$ cat config.mk
export PLATFORM = asap7
export DESIGN_NAME = storage_rr_scheduler_flat
export DESIGN_NICKNAME = d
export VERILOG_FILES = /design/src/rtl/storage_rr_scheduler_if.sv /design/src/rtl/storage_rr_scheduler.sv /design/src/flat_wrapper.sv
export SDC_FILE = /design/constraint.sdc
export NUM_CORES = 1
export LEC_CHECK = 0
export BUFFER_PORTS_ARGS = -buffer_cell BUFx2_ASAP7_75t_R
export CAP_MARGIN = 30
export CORE_MARGIN = 1
export CORE_UTILIZATION = 52
export CORNER = TC
export DETAILED_ROUTE_END_ITERATION = 7
export PLACE_DENSITY = 0.8
export RECOVER_POWER = 100
export SLEW_MARGIN = 20
export SYNTH_ARGS = -nofsm -noshare
export SYNTH_HDL_FRONTEND = slang
export SYNTH_SLANG_ARGS = --single-unit
export TNS_END_PERCENT = 20
$ cat constraint.sdc
# times in ps, capacitances in fF
create_clock -name clk -period 305 [get_ports clk]
set_input_delay 30.5 -clock clk [delete_from_list [all_inputs] [get_ports clk]]
set_output_delay 30.5 -clock clk [all_outputs]
set_load 5 [all_outputs]
$ cat src/rtl/storage_rr_scheduler_if.sv
// Bus between the four storage_control requesters, the round-robin scheduler
// and the storage memory port.
// slave  = scheduler side, master = requester/memory side.
interface storage_rr_scheduler_if #(
    parameter int ADDR_W = 8
);
    logic [3:0]              req;
    logic [4*(4+ADDR_W)-1:0] number_and_addr;
    logic [3:0]              grant;
    logic                    mem_ce;
    logic [ADDR_W-1:0]       mem_addr;
    logic [3:0]              mem_id;
    logic                    txn_done;
    logic [3:0]              done;
    logic                    timeout_err;
    logic                    busy;

    modport slave (
        input  req, number_and_addr, txn_done,
        output grant, mem_ce, mem_addr, mem_id, done, timeout_err, busy
    );

    modport master (
        output req, number_and_addr, txn_done,
        input  grant, mem_ce, mem_addr, mem_id, done, timeout_err, busy
    );
endinterface

$ cat src/rtl/storage_rr_scheduler.sv
// Round-robin scheduler sharing one storage port between four requesters.
// Each transaction runs IDLE -> ISSUE -> WAIT -> RELEASE. A watchdog in WAIT
// aborts a hung access after TIMEOUT cycles.
// Optional statistics counters are enabled by defining STORAGE_SCHED_STATS_EN.
module storage_rr_scheduler #(
    parameter int ADDR_W  = 8,
    parameter int TIMEOUT = 64,
    parameter int TO_W    = 8
) (
    input  logic                     clk,
    input  logic                     rst,
    storage_rr_scheduler_if.slave    bus
`ifdef STORAGE_SCHED_STATS_EN
    ,
    input  logic                     stats_clr,
    output logic [63:0]              grant_cnt,
    output logic [7:0]               timeout_cnt
`endif
);
    localparam int WORD_W = 4 + ADDR_W;
    localparam logic [TO_W-1:0] TO_LAST = TO_W'(TIMEOUT - 1);

    typedef enum logic [1:0] {
        S_IDLE,
        S_ISSUE,
        S_WAIT,
        S_RELEASE
    } state_t;

    state_t            r_state;
    state_t            w_nextState;
    logic [1:0]        r_ptr;
    logic [1:0]        r_win;
    logic [3:0]        r_grant;
    logic [ADDR_W-1:0] r_memAddr;
    logic [3:0]        r_memId;
    logic [TO_W-1:0]   r_wd;
    logic              r_success;

    logic [WORD_W-1:0] w_words [4];
    logic [7:0]        w_reqTwice;
    logic [3:0]        w_rot;
    logic [1:0]        w_off;
    logic [1:0]        w_winIdx;
    logic              w_reqAny;
    logic              w_wdExpired;

    // Split the packed request words and pick the first requester at or after the pointer
    always_comb begin
        for (int k = 0; k < 4; k++) begin
            w_words[k] = bus.number_and_addr[k*WORD_W +: WORD_W];
        end
        w_reqAny   = |bus.req;
        w_reqTwice = {bus.req, bus.req} >> r_ptr;
        w_rot      = w_reqTwice[3:0];
        w_off      = 2'd0;
        for (int k = 3; k >= 0; k--) begin
            if (w_rot[k]) begin
                w_off = 2'(k);
            end
        end
        w_winIdx    = r_ptr + w_off;
        w_wdExpired = (r_wd == TO_LAST);
    end

    // State register
    always_ff @(posedge clk or posedge rst) begin
        if (rst) begin
            r_state <= S_IDLE;
        end else begin
            r_state <= w_nextState;
        end
    end

    // Next-state logic; a completion in the final watchdog cycle still counts as success
    always_comb begin
        w_nextState = r_state;
        case (r_state)
            S_IDLE:    if (w_reqAny) w_nextState = S_ISSUE;
            S_ISSUE:   w_nextState = S_WAIT;
            S_WAIT:    if (bus.txn_done || w_wdExpired) w_nextState = S_RELEASE;
            S_RELEASE: w_nextState = S_IDLE;
            default:   w_nextState = S_IDLE;
        endcase
    end

    // Grant/address latching, watchdog and pointer rotation
    always_ff @(posedge clk or posedge rst) begin
        if (rst) begin
            r_ptr     <= 2'd0;
            r_win     <= 2'd0;
            r_grant   <= 4'd0;
            r_memAddr <= '0;
            r_memId   <= 4'd0;
            r_wd      <= '0;
            r_success <= 1'b0;
        end else begin
            case (r_state)
                S_IDLE: begin
                    if (w_reqAny) begin
                        r_grant   <= 4'b0001 << w_winIdx;
                        r_win     <= w_winIdx;
                        r_memAddr <= w_words[w_winIdx][ADDR_W-1:0];
                        r_memId   <= w_words[w_winIdx][WORD_W-1:ADDR_W];
                    end
                end
                S_ISSUE: begin
                    r_wd <= '0;
                end
                S_WAIT: begin
                    if (bus.txn_done) begin
                        r_success <= 1'b1;
                    end else if (w_wdExpired) begin
                        r_success <= 1'b0;
                    end else begin
                        r_wd <= r_wd + 1'b1;
                    end
                end
                S_RELEASE: begin
                    r_grant <= 4'd0;
                    r_ptr   <= r_win + 2'd1;
                end
                default: ;
            endcase
        end
    end

    // Outputs decoded purely from registered state
    always_comb begin
        bus.grant       = r_grant;
        bus.mem_ce      = (r_state == S_ISSUE);
        bus.mem_addr    = r_memAddr;
        bus.mem_id      = r_memId;
        bus.done        = (r_state == S_RELEASE && r_success) ? r_grant : 4'd0;
        bus.timeout_err = (r_state == S_RELEASE) && !r_success;
        bus.busy        = (r_state != S_IDLE);
    end

`ifdef STORAGE_SCHED_STATS_EN
    logic [15:0] r_grantCnt [4];
    logic [7:0]  r_timeoutCnt;

    // Saturating per-requester grant counts and timeout count; clear beats increment
    always_ff @(posedge clk or posedge rst) begin
        if (rst) begin
            for (int k = 0; k < 4; k++) begin
                r_grantCnt[k] <= 16'd0;
            end
            r_timeoutCnt <= 8'd0;
        end else if (stats_clr) begin
            for (int k = 0; k < 4; k++) begin
                r_grantCnt[k] <= 16'd0;
            end
            r_timeoutCnt <= 8'd0;
        end else begin
            if (r_state == S_ISSUE && r_grantCnt[r_win] != 16'hFFFF) begin
                r_grantCnt[r_win] <= r_grantCnt[r_win] + 16'd1;
            end
            if (r_state == S_RELEASE && !r_success && r_timeoutCnt != 8'hFF) begin
                r_timeoutCnt <= r_timeoutCnt + 8'd1;
            end
        end
    end

    // Flatten the counters onto the output buses
    always_comb begin
        for (int k = 0; k < 4; k++) begin
            grant_cnt[k*16 +: 16] = r_grantCnt[k];
        end
        timeout_cnt = r_timeoutCnt;
    end
`endif
endmodule

$ cat src/flat_wrapper.sv
// flat-port wrapper written by rule: the top's interface ports become plain ports
module storage_rr_scheduler_flat 
#(
    parameter int ADDR_W  = 8,
    parameter int TIMEOUT = 64,
    parameter int TO_W    = 8
)
  (clk, rst, bus_req, bus_number_and_addr, bus_txn_done, bus_grant, bus_mem_ce, bus_mem_addr, bus_mem_id, bus_done, bus_timeout_err, bus_busy);
  storage_rr_scheduler_if #(.ADDR_W(ADDR_W)) bus_i ();
  input  logic clk;
  input  logic rst;
  input wire logic [$bits(bus_i.req)-1:0] bus_req;
  input wire logic [$bits(bus_i.number_and_addr)-1:0] bus_number_and_addr;
  input wire logic [$bits(bus_i.txn_done)-1:0] bus_txn_done;
  output wire logic [$bits(bus_i.grant)-1:0] bus_grant;
  output wire logic [$bits(bus_i.mem_ce)-1:0] bus_mem_ce;
  output wire logic [$bits(bus_i.mem_addr)-1:0] bus_mem_addr;
  output wire logic [$bits(bus_i.mem_id)-1:0] bus_mem_id;
  output wire logic [$bits(bus_i.done)-1:0] bus_done;
  output wire logic [$bits(bus_i.timeout_err)-1:0] bus_timeout_err;
  output wire logic [$bits(bus_i.busy)-1:0] bus_busy;
  assign bus_i.req = bus_req;
  assign bus_i.number_and_addr = bus_number_and_addr;
  assign bus_i.txn_done = bus_txn_done;
  assign bus_grant = bus_i.grant;
  assign bus_mem_ce = bus_i.mem_ce;
  assign bus_mem_addr = bus_i.mem_addr;
  assign bus_mem_id = bus_i.mem_id;
  assign bus_done = bus_i.done;
  assign bus_timeout_err = bus_i.timeout_err;
  assign bus_busy = bus_i.busy;
  storage_rr_scheduler #(.ADDR_W(ADDR_W), .TIMEOUT(TIMEOUT), .TO_W(TO_W)) u_core (.clk(clk), .rst(rst), .bus(bus_i));
endmodule
==> impl_metrics.tcl, run 1 <==
set metrics [dict create \
    yosys-top-cells-area "DFFASRHQNx1, AO21x1, AO221x1" \
    grt_pass1_wl_mm 1.09 \
    synth_area_sq_um 31.4 \
    ys.flop_type "DFFASRHQNx1" \
    finalSetupViolCount 0 \
    path_delay_family "compound AO/OA/AOI/OAI gates" \
    cts_buffers 5 \
    cap_viol_max_count 0 \
    tns_ps 0 \
    drcViolationCount 0 \
    hold_path.class "in2async" \
    drt_iter0_drc 112 \
    period_needed_ps 282 \
    rsz0062_at_grt "no" \
    p_per_area_mw_per_mm2 19300 \
    path_clk_slew_ps 35 \
    synth_cells 245 \
    synth-seq-cells 31 \
    start_kind "flip-flop" \
    pwr-share-seq_pct 28.8 \
    synthTopCellsByCount "AO21x1, INVx1, DFFASRHQNx1" \
    wire_per_inst_um 1.66 \
    coreArea_sq_um 58.4 \
    hpwl_um 532 \
    hold_viol 0 \
    internal-power_uw 423 \
    diodes 0 \
    wl_um 678 \
    startpoint "u_core.r_ptr[0]" \
    track_usage_pct 8.66 \
    num_rows 28 \
    synth_warnings 1 \
    yosysTopAreaCell "DFFASRHQNx1" \
    p_sw_uw 352 \
    fin_nets 407 \
    crit_buf_inv 1 \
    cp-end-kind "flip-flop" \
    io_buffer_count 77 \
    clkLatencyLatePin_ps 53 \
    first_global_vias 2402 \
    cts_buffer_depth 2 \
    drive_gt1_share_pct 41.1 \
    ir_drop_mv 5.25 \
    async_reset_ff_share_pct 100 \
    power_frac_clock_pct 10.3 \
    drtAntennaViolNets 0 \
    worst_path_max_delay_cell "DFFASRHQNx1" \
    avgSynthCellArea_sq_um 0.128 \
    crit_path_cell_trace "BUFx2, AND2x2, OA21x2, OAI21x1, AO221x1, OA211x2" \
    start_util_pct 53.9 \
    finalMaxSlewViolations 0 \
    worst_pin_slew_ps 130 \
    p_leak_uw 0.0274 \
    syn_to_final_growth_pct 27.7 \
    totalPowerFinal_uw 775 \
    critPathMaxStageDelay_ps 75 \
    yosysSeqAreaShare_pct 37.4 \
    p_sw_share_pct 45.4 \
    root_buffer "BUFx2" \
    timing.rr.start "u_core.r_ptr[0]" \
    cts_tree "done" \
    netlist.area_leader.share_pct 37.4 \
    final_core_util_pct 68.8 \
    crit_arrival_ps 317 \
    die_h_um 9.78 \
    viasPerCell 6.51 \
    drt_pass1_iterations 4 \
    globalplace.congestion 0.557 \
    clock_skew_ps 5.46 \
    maxSlewHeadroom_pct 59.2 \
    yosysUniqueCellTypes 30 \
    ioPinCount 78 \
    path_class "reg2reg" \
    cp_max_fo 13 \
    power_frac_comb_pct 60.9 \
    outcome "completed" \
    clock_sink_count 31 \
    htreeDepth 2 \
    grt-ovfl-total 0 \
    fmax_mhz 3550 \
    critPathRequiredTime_ps 341 \
    die-width_um 9.78 \
    ctsResizeCount 0 \
    yosysMostFrequentCell "AO21x1" \
    vias 2664 \
    die-area_sq_um 95.6 \
    grt_max_degree 31 \
    period_share_pct 92.5 \
]
-- worst register-to-register path, delay by kind of cell (launching register included) --
kind | cells | stage delay [ps]
compound gates | 4 | 134
buf+inv | 1 | 32
simple gates | 1 | 25
flops | 1 | 75
-- power by group through the flow --
stage | combinational, uW | sequential, uW | clock (uW)
finish | 472 | 223 | 80.0
global route | 495 | 227 | 83.5
CTS | 475 | 223 | 80.4
detailed placement | 473 | 227 | 0
global placement | 472 | 226 | 0
floorplan | 406 | 218 | 0
-- layout make-up --
type | instances | area, sq um
Timing Repair Buffer | 83 | 6.14
Multi-Input combinational cell | 167 | 17.1
Tap cell | 56 | 1.63
Fill cell | 349 | 18.2
Clock buffer | 6 | 0.569
Sequential cell | 31 | 11.8
Clock inverter | 2 | 0.175
Tie cell | 31 | 1.36
Inverter | 33 | 1.44
-- worst paths after layout --
| path | cells past startpoint | end | slack [ps] |
|---|---|---|---|
| worst max-delay path | 6 | u_core.bus.mem_addr[4] | 23 |
| max in group asynchronous | 3 | u_core.r_win[1] | 200 |
| min in group clk | 3 | u_core.r_success | 13 |
| worst max register to register | 6 | u_core.bus.mem_addr[4] | 23 |
| worst min-delay path | 2 | u_core.r_wd[0] | 0.8 |
| worst min register to register | 1 | u_core.r_wd[6] | 68 |
-- layer usage --
metal / up-vias / track usage, % / wire length (um)
M4: 64 / 2.51 / 80
M6: 0 / 0 / 0
M2: 1366 / 20.3 / 245
M3: 199 / 15.1 / 289
M1: 1033 / - / -
M7: - / 0 / 0
M5: 2 / 5.11 / 62
-- stage by stage --
stage               instance area [sq um]  hold slack (ps)  std cells  worst slack, ps
detailed placement                   39.4             60.3        400             33.2
floorplan                            32.8             38.4        275             31.3
CTS                                  40.2             1.26        409             24.7
global route                         40.2             1.70        409             11.6
finish                               40.2            0.791        409             23.0
global placement                     39.4             59.2        400             35.9
-- kinds of logic after synthesis --
group           after synthesis  synth area share, %
xor+xnor                      1                0.510
buf+inv                      46                 8.16
compound gates               93                 32.5
simple gates                 73                 21.4
other cells                   1                0.139
flops                        31                 37.4
-- sequential cells by signal (all words and copies together) (netlist names) --
signal	count
u_core.bus.mem_id	4
u_core.r_success	1
u_core.bus.grant	4
u_core.r_win	2
u_core.r_ptr	2
u_core.r_state	2
u_core.bus.mem_addr	8
u_core.r_wd	8
-- cell usage in the layout, fill, tap and decap left out --
cell          n
BUFx2        86
AO21x1       36
INVx1        33
DFFASRHQNx1  31
TIEHIx1      31
NAND2x1      21
AND2x2       18
AO221x1      14
OA21x2       13
OA211x2      13
NOR2x1        9
OR3x1         9
AOI21x1       8
OR2x2         5
AND3x1        4
OAI21x1       3
AO22x1        2
NOR3x1        2
AND2x4        1
AO21x2        1
NAND2x2       1
AO31x2        1
OR4x1         1
XOR2x2        1
OR5x1         1
AO32x1        1
AND5x1        1
AOI211x1      1
BUFx10        1
INVx5         1
INVx3         1
BUFx6f        1
BUFx3         1
-- what timing repair did --
| item | in CTS | in global routing |
|---|---|---|
| endpoints found under the hold margin | 1 | 0 |
| hold buffers | 1 | 0 |
| setup buffers | 0 | 0 |
| setup endpoints to repair | 0 | 0 |
Power figures use the tool's default switching activity.
==> run 2: changes to the inputs <==
--- a/config.mk
+++ b/config.mk
@@ -17,4 +17,4 @@
 export SYNTH_ARGS = -nofsm -noshare
 export SYNTH_HDL_FRONTEND = slang
 export SYNTH_SLANG_ARGS = --single-unit
-export TNS_END_PERCENT = 20
+export TNS_END_PERCENT = 5
==> constraint.sdc (replaced) <==
# times in ps, capacitances in fF
create_clock -name clk -period 280 [get_ports clk]
set_input_delay 28 -clock clk [delete_from_list [all_inputs] [get_ports clk]]
set_output_delay 28 -clock clk [all_outputs]
set_load 5 [all_outputs]
==> impl_metrics.tcl, run 2 (synthesis gave the netlist of run 1 again) <==
set metrics [dict create \
    reg2regPathDepth 5 \
    placed_cells 402 \
    final_core_util_pct 69.8 \
    drt_iter0_drc 82 \
    wire_per_inst_um 1.73 \
    final_cells 416 \
    die_h_um 9.78 \
    finalMaxSlewViolations 0 \
    clock_sink_count 31 \
    fmax_mhz 3670 \
    wl_um 719 \
    hold_path.class "in2reg" \
    crit_arrival_ps 306 \
    hold_viol 0 \
    globalplace.congestion 0.569 \
    seq_area_sq_um 11.8 \
    whs_ps 15.7 \
    min_to "u_core.r_success" \
    cts_tree "done" \
    p_leak_uw 0.0285 \
    viasPerCell 6.60 \
    totalPowerFinal_uw 862 \
    ioPinCount 78 \
    cp-end-kind "flip-flop" \
    start_util_pct 53.9 \
    syn_to_final_growth_pct 29.6 \
    clock_skew_ps 4.02 \
    finalSetupViolCount 0 \
    root_buffer "BUFx2" \
    outcome "completed" \
    grt-ovfl-total 0 \
    ir_drop_mv 5.08 \
    layout_commonest_cell "BUFx2" \
    diodes 0 \
    critPathRequiredTime_ps 314 \
    worst_pin_slew_ps 141 \
    drt_pass1_iterations 4 \
    hpwl_um 538 \
    cp_max_fo 14 \
    worstHoldStart "bus_txn_done" \
    drtAntennaViolNets 0 \
    layout_common_cells "BUFx2, AO21x1, INVx1" \
    die-area_sq_um 95.6 \
    timing.rr.end "u_core.bus.mem_id[0]" \
    timing.rr.start "u_core.r_ptr[0]" \
    num_rows 28 \
    multi_input_area_sq_um 17.1 \
    period_needed_ps 272 \
    cts_buffer_depth 2 \
    cap_viol_max_count 0 \
    first_global_vias 2491 \
    drive_gt1_share_pct 42.2 \
    track_usage_pct 9.20 \
    io_buffer_count 77 \
    rsz0062_at_grt "yes" \
    r2r_slack_ps 8 \
    coreArea_sq_um 58.4 \
    fillers 348 \
    cts_buffers 5 \
    period_share_pct 97.2 \
    p_per_area_mw_per_mm2 21100 \
    path_class "reg2reg" \
    die-width_um 9.78 \
    start_kind "flip-flop" \
    path_clk_slew_ps 28 \
    htreeDepth 2 \
    clkLatencyLatePin_ps 50 \
    vias 2744 \
    grt_max_degree 32 \
    fin_nets 414 \
    drcViolationCount 0 \
    hold_path_depth 3 \
    maxSlewHeadroom_pct 56.0 \
    grt_pass1_wl_mm 1.14 \
]
==> run 2: cell type report <==
class | instances | area share [%]
Clock buffer | 8 | 1.75
Inverter | 33 | 3.54
Multi-Input combinational cell | 168 | 42.1
Sequential cell | 31 | 28.8
Tap cell | 56 | 4.01
Tie cell | 31 | 3.33
Timing Repair Buffer | 89 | 16.5
==> run 2: power breakdown <==
group | internal, uW | leakage [uW] | switching (uW) | total, uW
clock | 40.0 | 0.000784 | 43.1 | 83.1
sequential | 192 | 0.00530 | 47.9 | 240
combinational | 245 | 0.0224 | 294 | 539
total | 477 | 0.0285 | 385 | 862
==> run 2: how the worst max path moves through the flow <==
stage / from / to / slack [ps] / cells past startpoint
after floorplan: u_core.r_ptr[0] / u_core.bus.grant[3] / 6 / 6
after global placement: u_core.r_ptr[0] / u_core.bus.mem_addr[0] / 8 / 5
after detailed placement: u_core.r_ptr[0] / u_core.bus.mem_addr[0] / 3 / 5
after CTS: u_core.r_ptr[0] / u_core.bus.mem_id[2] / 0.08 / 6
after global routing: u_core.r_ptr[0] / u_core.bus.mem_addr[4] / -0.8 / 5
final: u_core.r_ptr[0] / u_core.bus.mem_id[0] / 8 / 5
==> run 2: routing by layer <==
metal / global-route usage, % / routed length (um)
M7: 0 / 0
M6: 0 / 0
M5: 5.15 / 61
M4: 2.76 / 95
M3: 16.2 / 314
M2: 21.5 / 247
==> run 2: critical path: stages, from the launching register on <==
cell and delay [ps]:
DFFASRHQNx1 78, OR3x1 42, AND2x4 26, AOI21x1 50
AO21x1 33, OA211x2 26
==> run 2: what timing repair did <==
action                     4_1_cts  5_1_grt
setup endpoints to repair        9       18
pin swaps                        0        7
hold buffers                     1        0
cloned                           1        0
hold endpoints to repair         1        0
resized for setup                0        2
setup buffers                    0        4
==> run 2: stage by stage <==
| stage | worst slack [ps] | area (sq um) | TNS [ps] |
|---|---|---|---|
| after global routing | -0.762 | 40.8 | -1.34 |
| after floorplan | 6.30 | 32.8 | 0 |
| after detailed placement | 3.07 | 39.6 | 0 |
| after CTS | 0.0809 | 40.4 | 0 |
| final | 7.77 | 40.8 | 0 |
| after global placement | 8.15 | 39.6 | 0 |
==> run 3: changes to the inputs <==
--- a/config.mk
+++ b/config.mk
@@ -8,11 +8,10 @@
 export BUFFER_PORTS_ARGS = -buffer_cell BUFx2_ASAP7_75t_R
 export CAP_MARGIN = 30
 export CORE_MARGIN = 1
-export CORE_UTILIZATION = 52
+export CORE_UTILIZATION = 35
 export CORNER = TC
 export DETAILED_ROUTE_END_ITERATION = 7
-export PLACE_DENSITY = 0.8
-export RECOVER_POWER = 100
+export PLACE_DENSITY = 0.58
 export SLEW_MARGIN = 20
 export SYNTH_ARGS = -nofsm -noshare
 export SYNTH_HDL_FRONTEND = slang
==> impl_metrics.tcl, run 3 (synthesis gave the netlist of run 1 again) <==
set metrics [dict create \
    die-area_sq_um 132 \
    fillers 492 \
    layout_common_cells "BUFx2, AO21x1, INVx1" \
    maxSlewHeadroom_pct 69.3 \
    vias 2685 \
    layout_commonest_cell "BUFx2" \
    whs_ps 8.85 \
    hold_viol 0 \
    p_per_area_mw_per_mm2 21200 \
    multi_input_area_sq_um 17.2 \
    wl_m4_um 63 \
    hpwl_um 570 \
    drcViolationCount 0 \
    wire_per_inst_um 1.77 \
    coreArea_sq_um 86.8 \
    finalSetupViolCount 0 \
    globalplace.congestion 0.529 \
    wl_m2_um 305 \
    worst_pin_slew_ps 98.2 \
    tns_ps 0 \
    grt_pass1_wl_mm 1.23 \
    die-width_um 11.5 \
    root_buffer "BUFx2" \
    finalMaxSlewViolations 0 \
    grt-ovfl-total 0 \
    period_needed_ps 279 \
    cp-end-kind "flip-flop" \
    final_core_util_pct 47.9 \
    diodes 0 \
    cts_buffer_depth 2 \
    start_util_pct 36.3 \
    start_kind "flip-flop" \
    drt_iter0_drc 95 \
    track_usage_pct 7.23 \
    ir_drop_mv 5.20 \
    rsz0062_at_grt "yes" \
    num_rows 34 \
    clock_skew_ps 3.85 \
    drive_gt1_share_pct 42.7 \
    fin_nets 417 \
    totalPowerFinal_uw 880 \
    clkLatencyLatePin_ps 50 \
    fmax_mhz 3580 \
    critPathRequiredTime_ps 313 \
    wl_um 761 \
    syn_to_final_growth_pct 32.0 \
    io_buffer_count 77 \
    die_h_um 11.5 \
    cts_buffers 5 \
    cts_tree "done" \
    grt_max_degree 32 \
    hold_path.class "in2async" \
    first_global_vias 2676 \
    period_share_pct 99.7 \
    htreeDepth 2 \
    ioPinCount 78 \
    cap_viol_max_count 0 \
    path_clk_slew_ps 30 \
    outcome "completed" \
    top_layer "M5" \
    clock_sink_count 31 \
    setup_ws_ps 0.707 \
    path_class "reg2reg" \
    wl_m3_um 335 \
    cp_max_fo 13 \
    drtAntennaViolNets 0 \
    p_leak_uw 0.0290 \
    seq_area_sq_um 11.8 \
    place_ws_ps 3.71 \
    viasPerCell 6.23 \
    drt_pass1_iterations 6 \
    crit_arrival_ps 313 \
]
## run 3: power breakdown
group          switching (uW)  leakage, uW  internal [uW]
logic                     303       0.0229            258
clock network            43.7     0.000784           40.0
registers                43.2      0.00530            192
total                     390       0.0290            490
## run 3: critical path, stage by stage (launching register included)
cell and delay [ps]:
DFFASRHQNx1 78, OR3x1 35, OA211x2 39, OAI21x1 46
AO221x1 37, OA211x2 27
## run 3: cell type report
class / count / area share (%)
Sequential cell: 31 / 28.3
Multi-Input combinational cell: 168 / 41.4
Tie cell: 31 / 3.27
Inverter: 33 / 3.48
Timing Repair Buffer: 92 / 17.1
Clock buffer: 8 / 1.72
Tap cell: 68 / 4.78
## run 3: timing repair
item                       in CTS  in global routing
gates resized for setup         0                  1
gates cloned                    1                  0
setup endpoints to repair      16                 17
pin swaps                       2                  9
hold endpoints to repair        1                  0
setup buffers                   1                  3
hold buffers                    1                  0
## run 3: per-stage QoR
| stage | area (sq um) | cells |
|---|---|---|
| final | 41.5 | 431 |
| after global routing | 41.5 | 431 |
| after CTS | 41.2 | 428 |
| after detailed placement | 40.2 | 417 |
| after global placement | 40.2 | 417 |
| after floorplan | 32.8 | 275 |
## run 3: routing by layer
layer  vias to the layer above  global-route usage, %
M5                           0                   3.54
M1                        1055                      -
M3                         152                   13.1
M6                           0                      0
M7                           -                      0
M2                        1419                   16.8
M4                          59                   2.22
## run 3: path summary, 6_finish.rpt
path                                 start                     end  slack [ps]  cells past startpoint
min in group clk              bus_txn_done        u_core.r_success          15                      3
max reg2reg                u_core.r_ptr[1]    u_core.bus.mem_id[2]         0.7                      5
min                                    rst     u_core.bus.grant[3]           9                      3
max                        u_core.r_ptr[1]    u_core.bus.mem_id[2]         0.7                      5
min reg2reg                 u_core.r_wd[6]          u_core.r_wd[6]          73                      2
max in group asynchronous              rst  u_core.bus.mem_addr[5]         242                      3
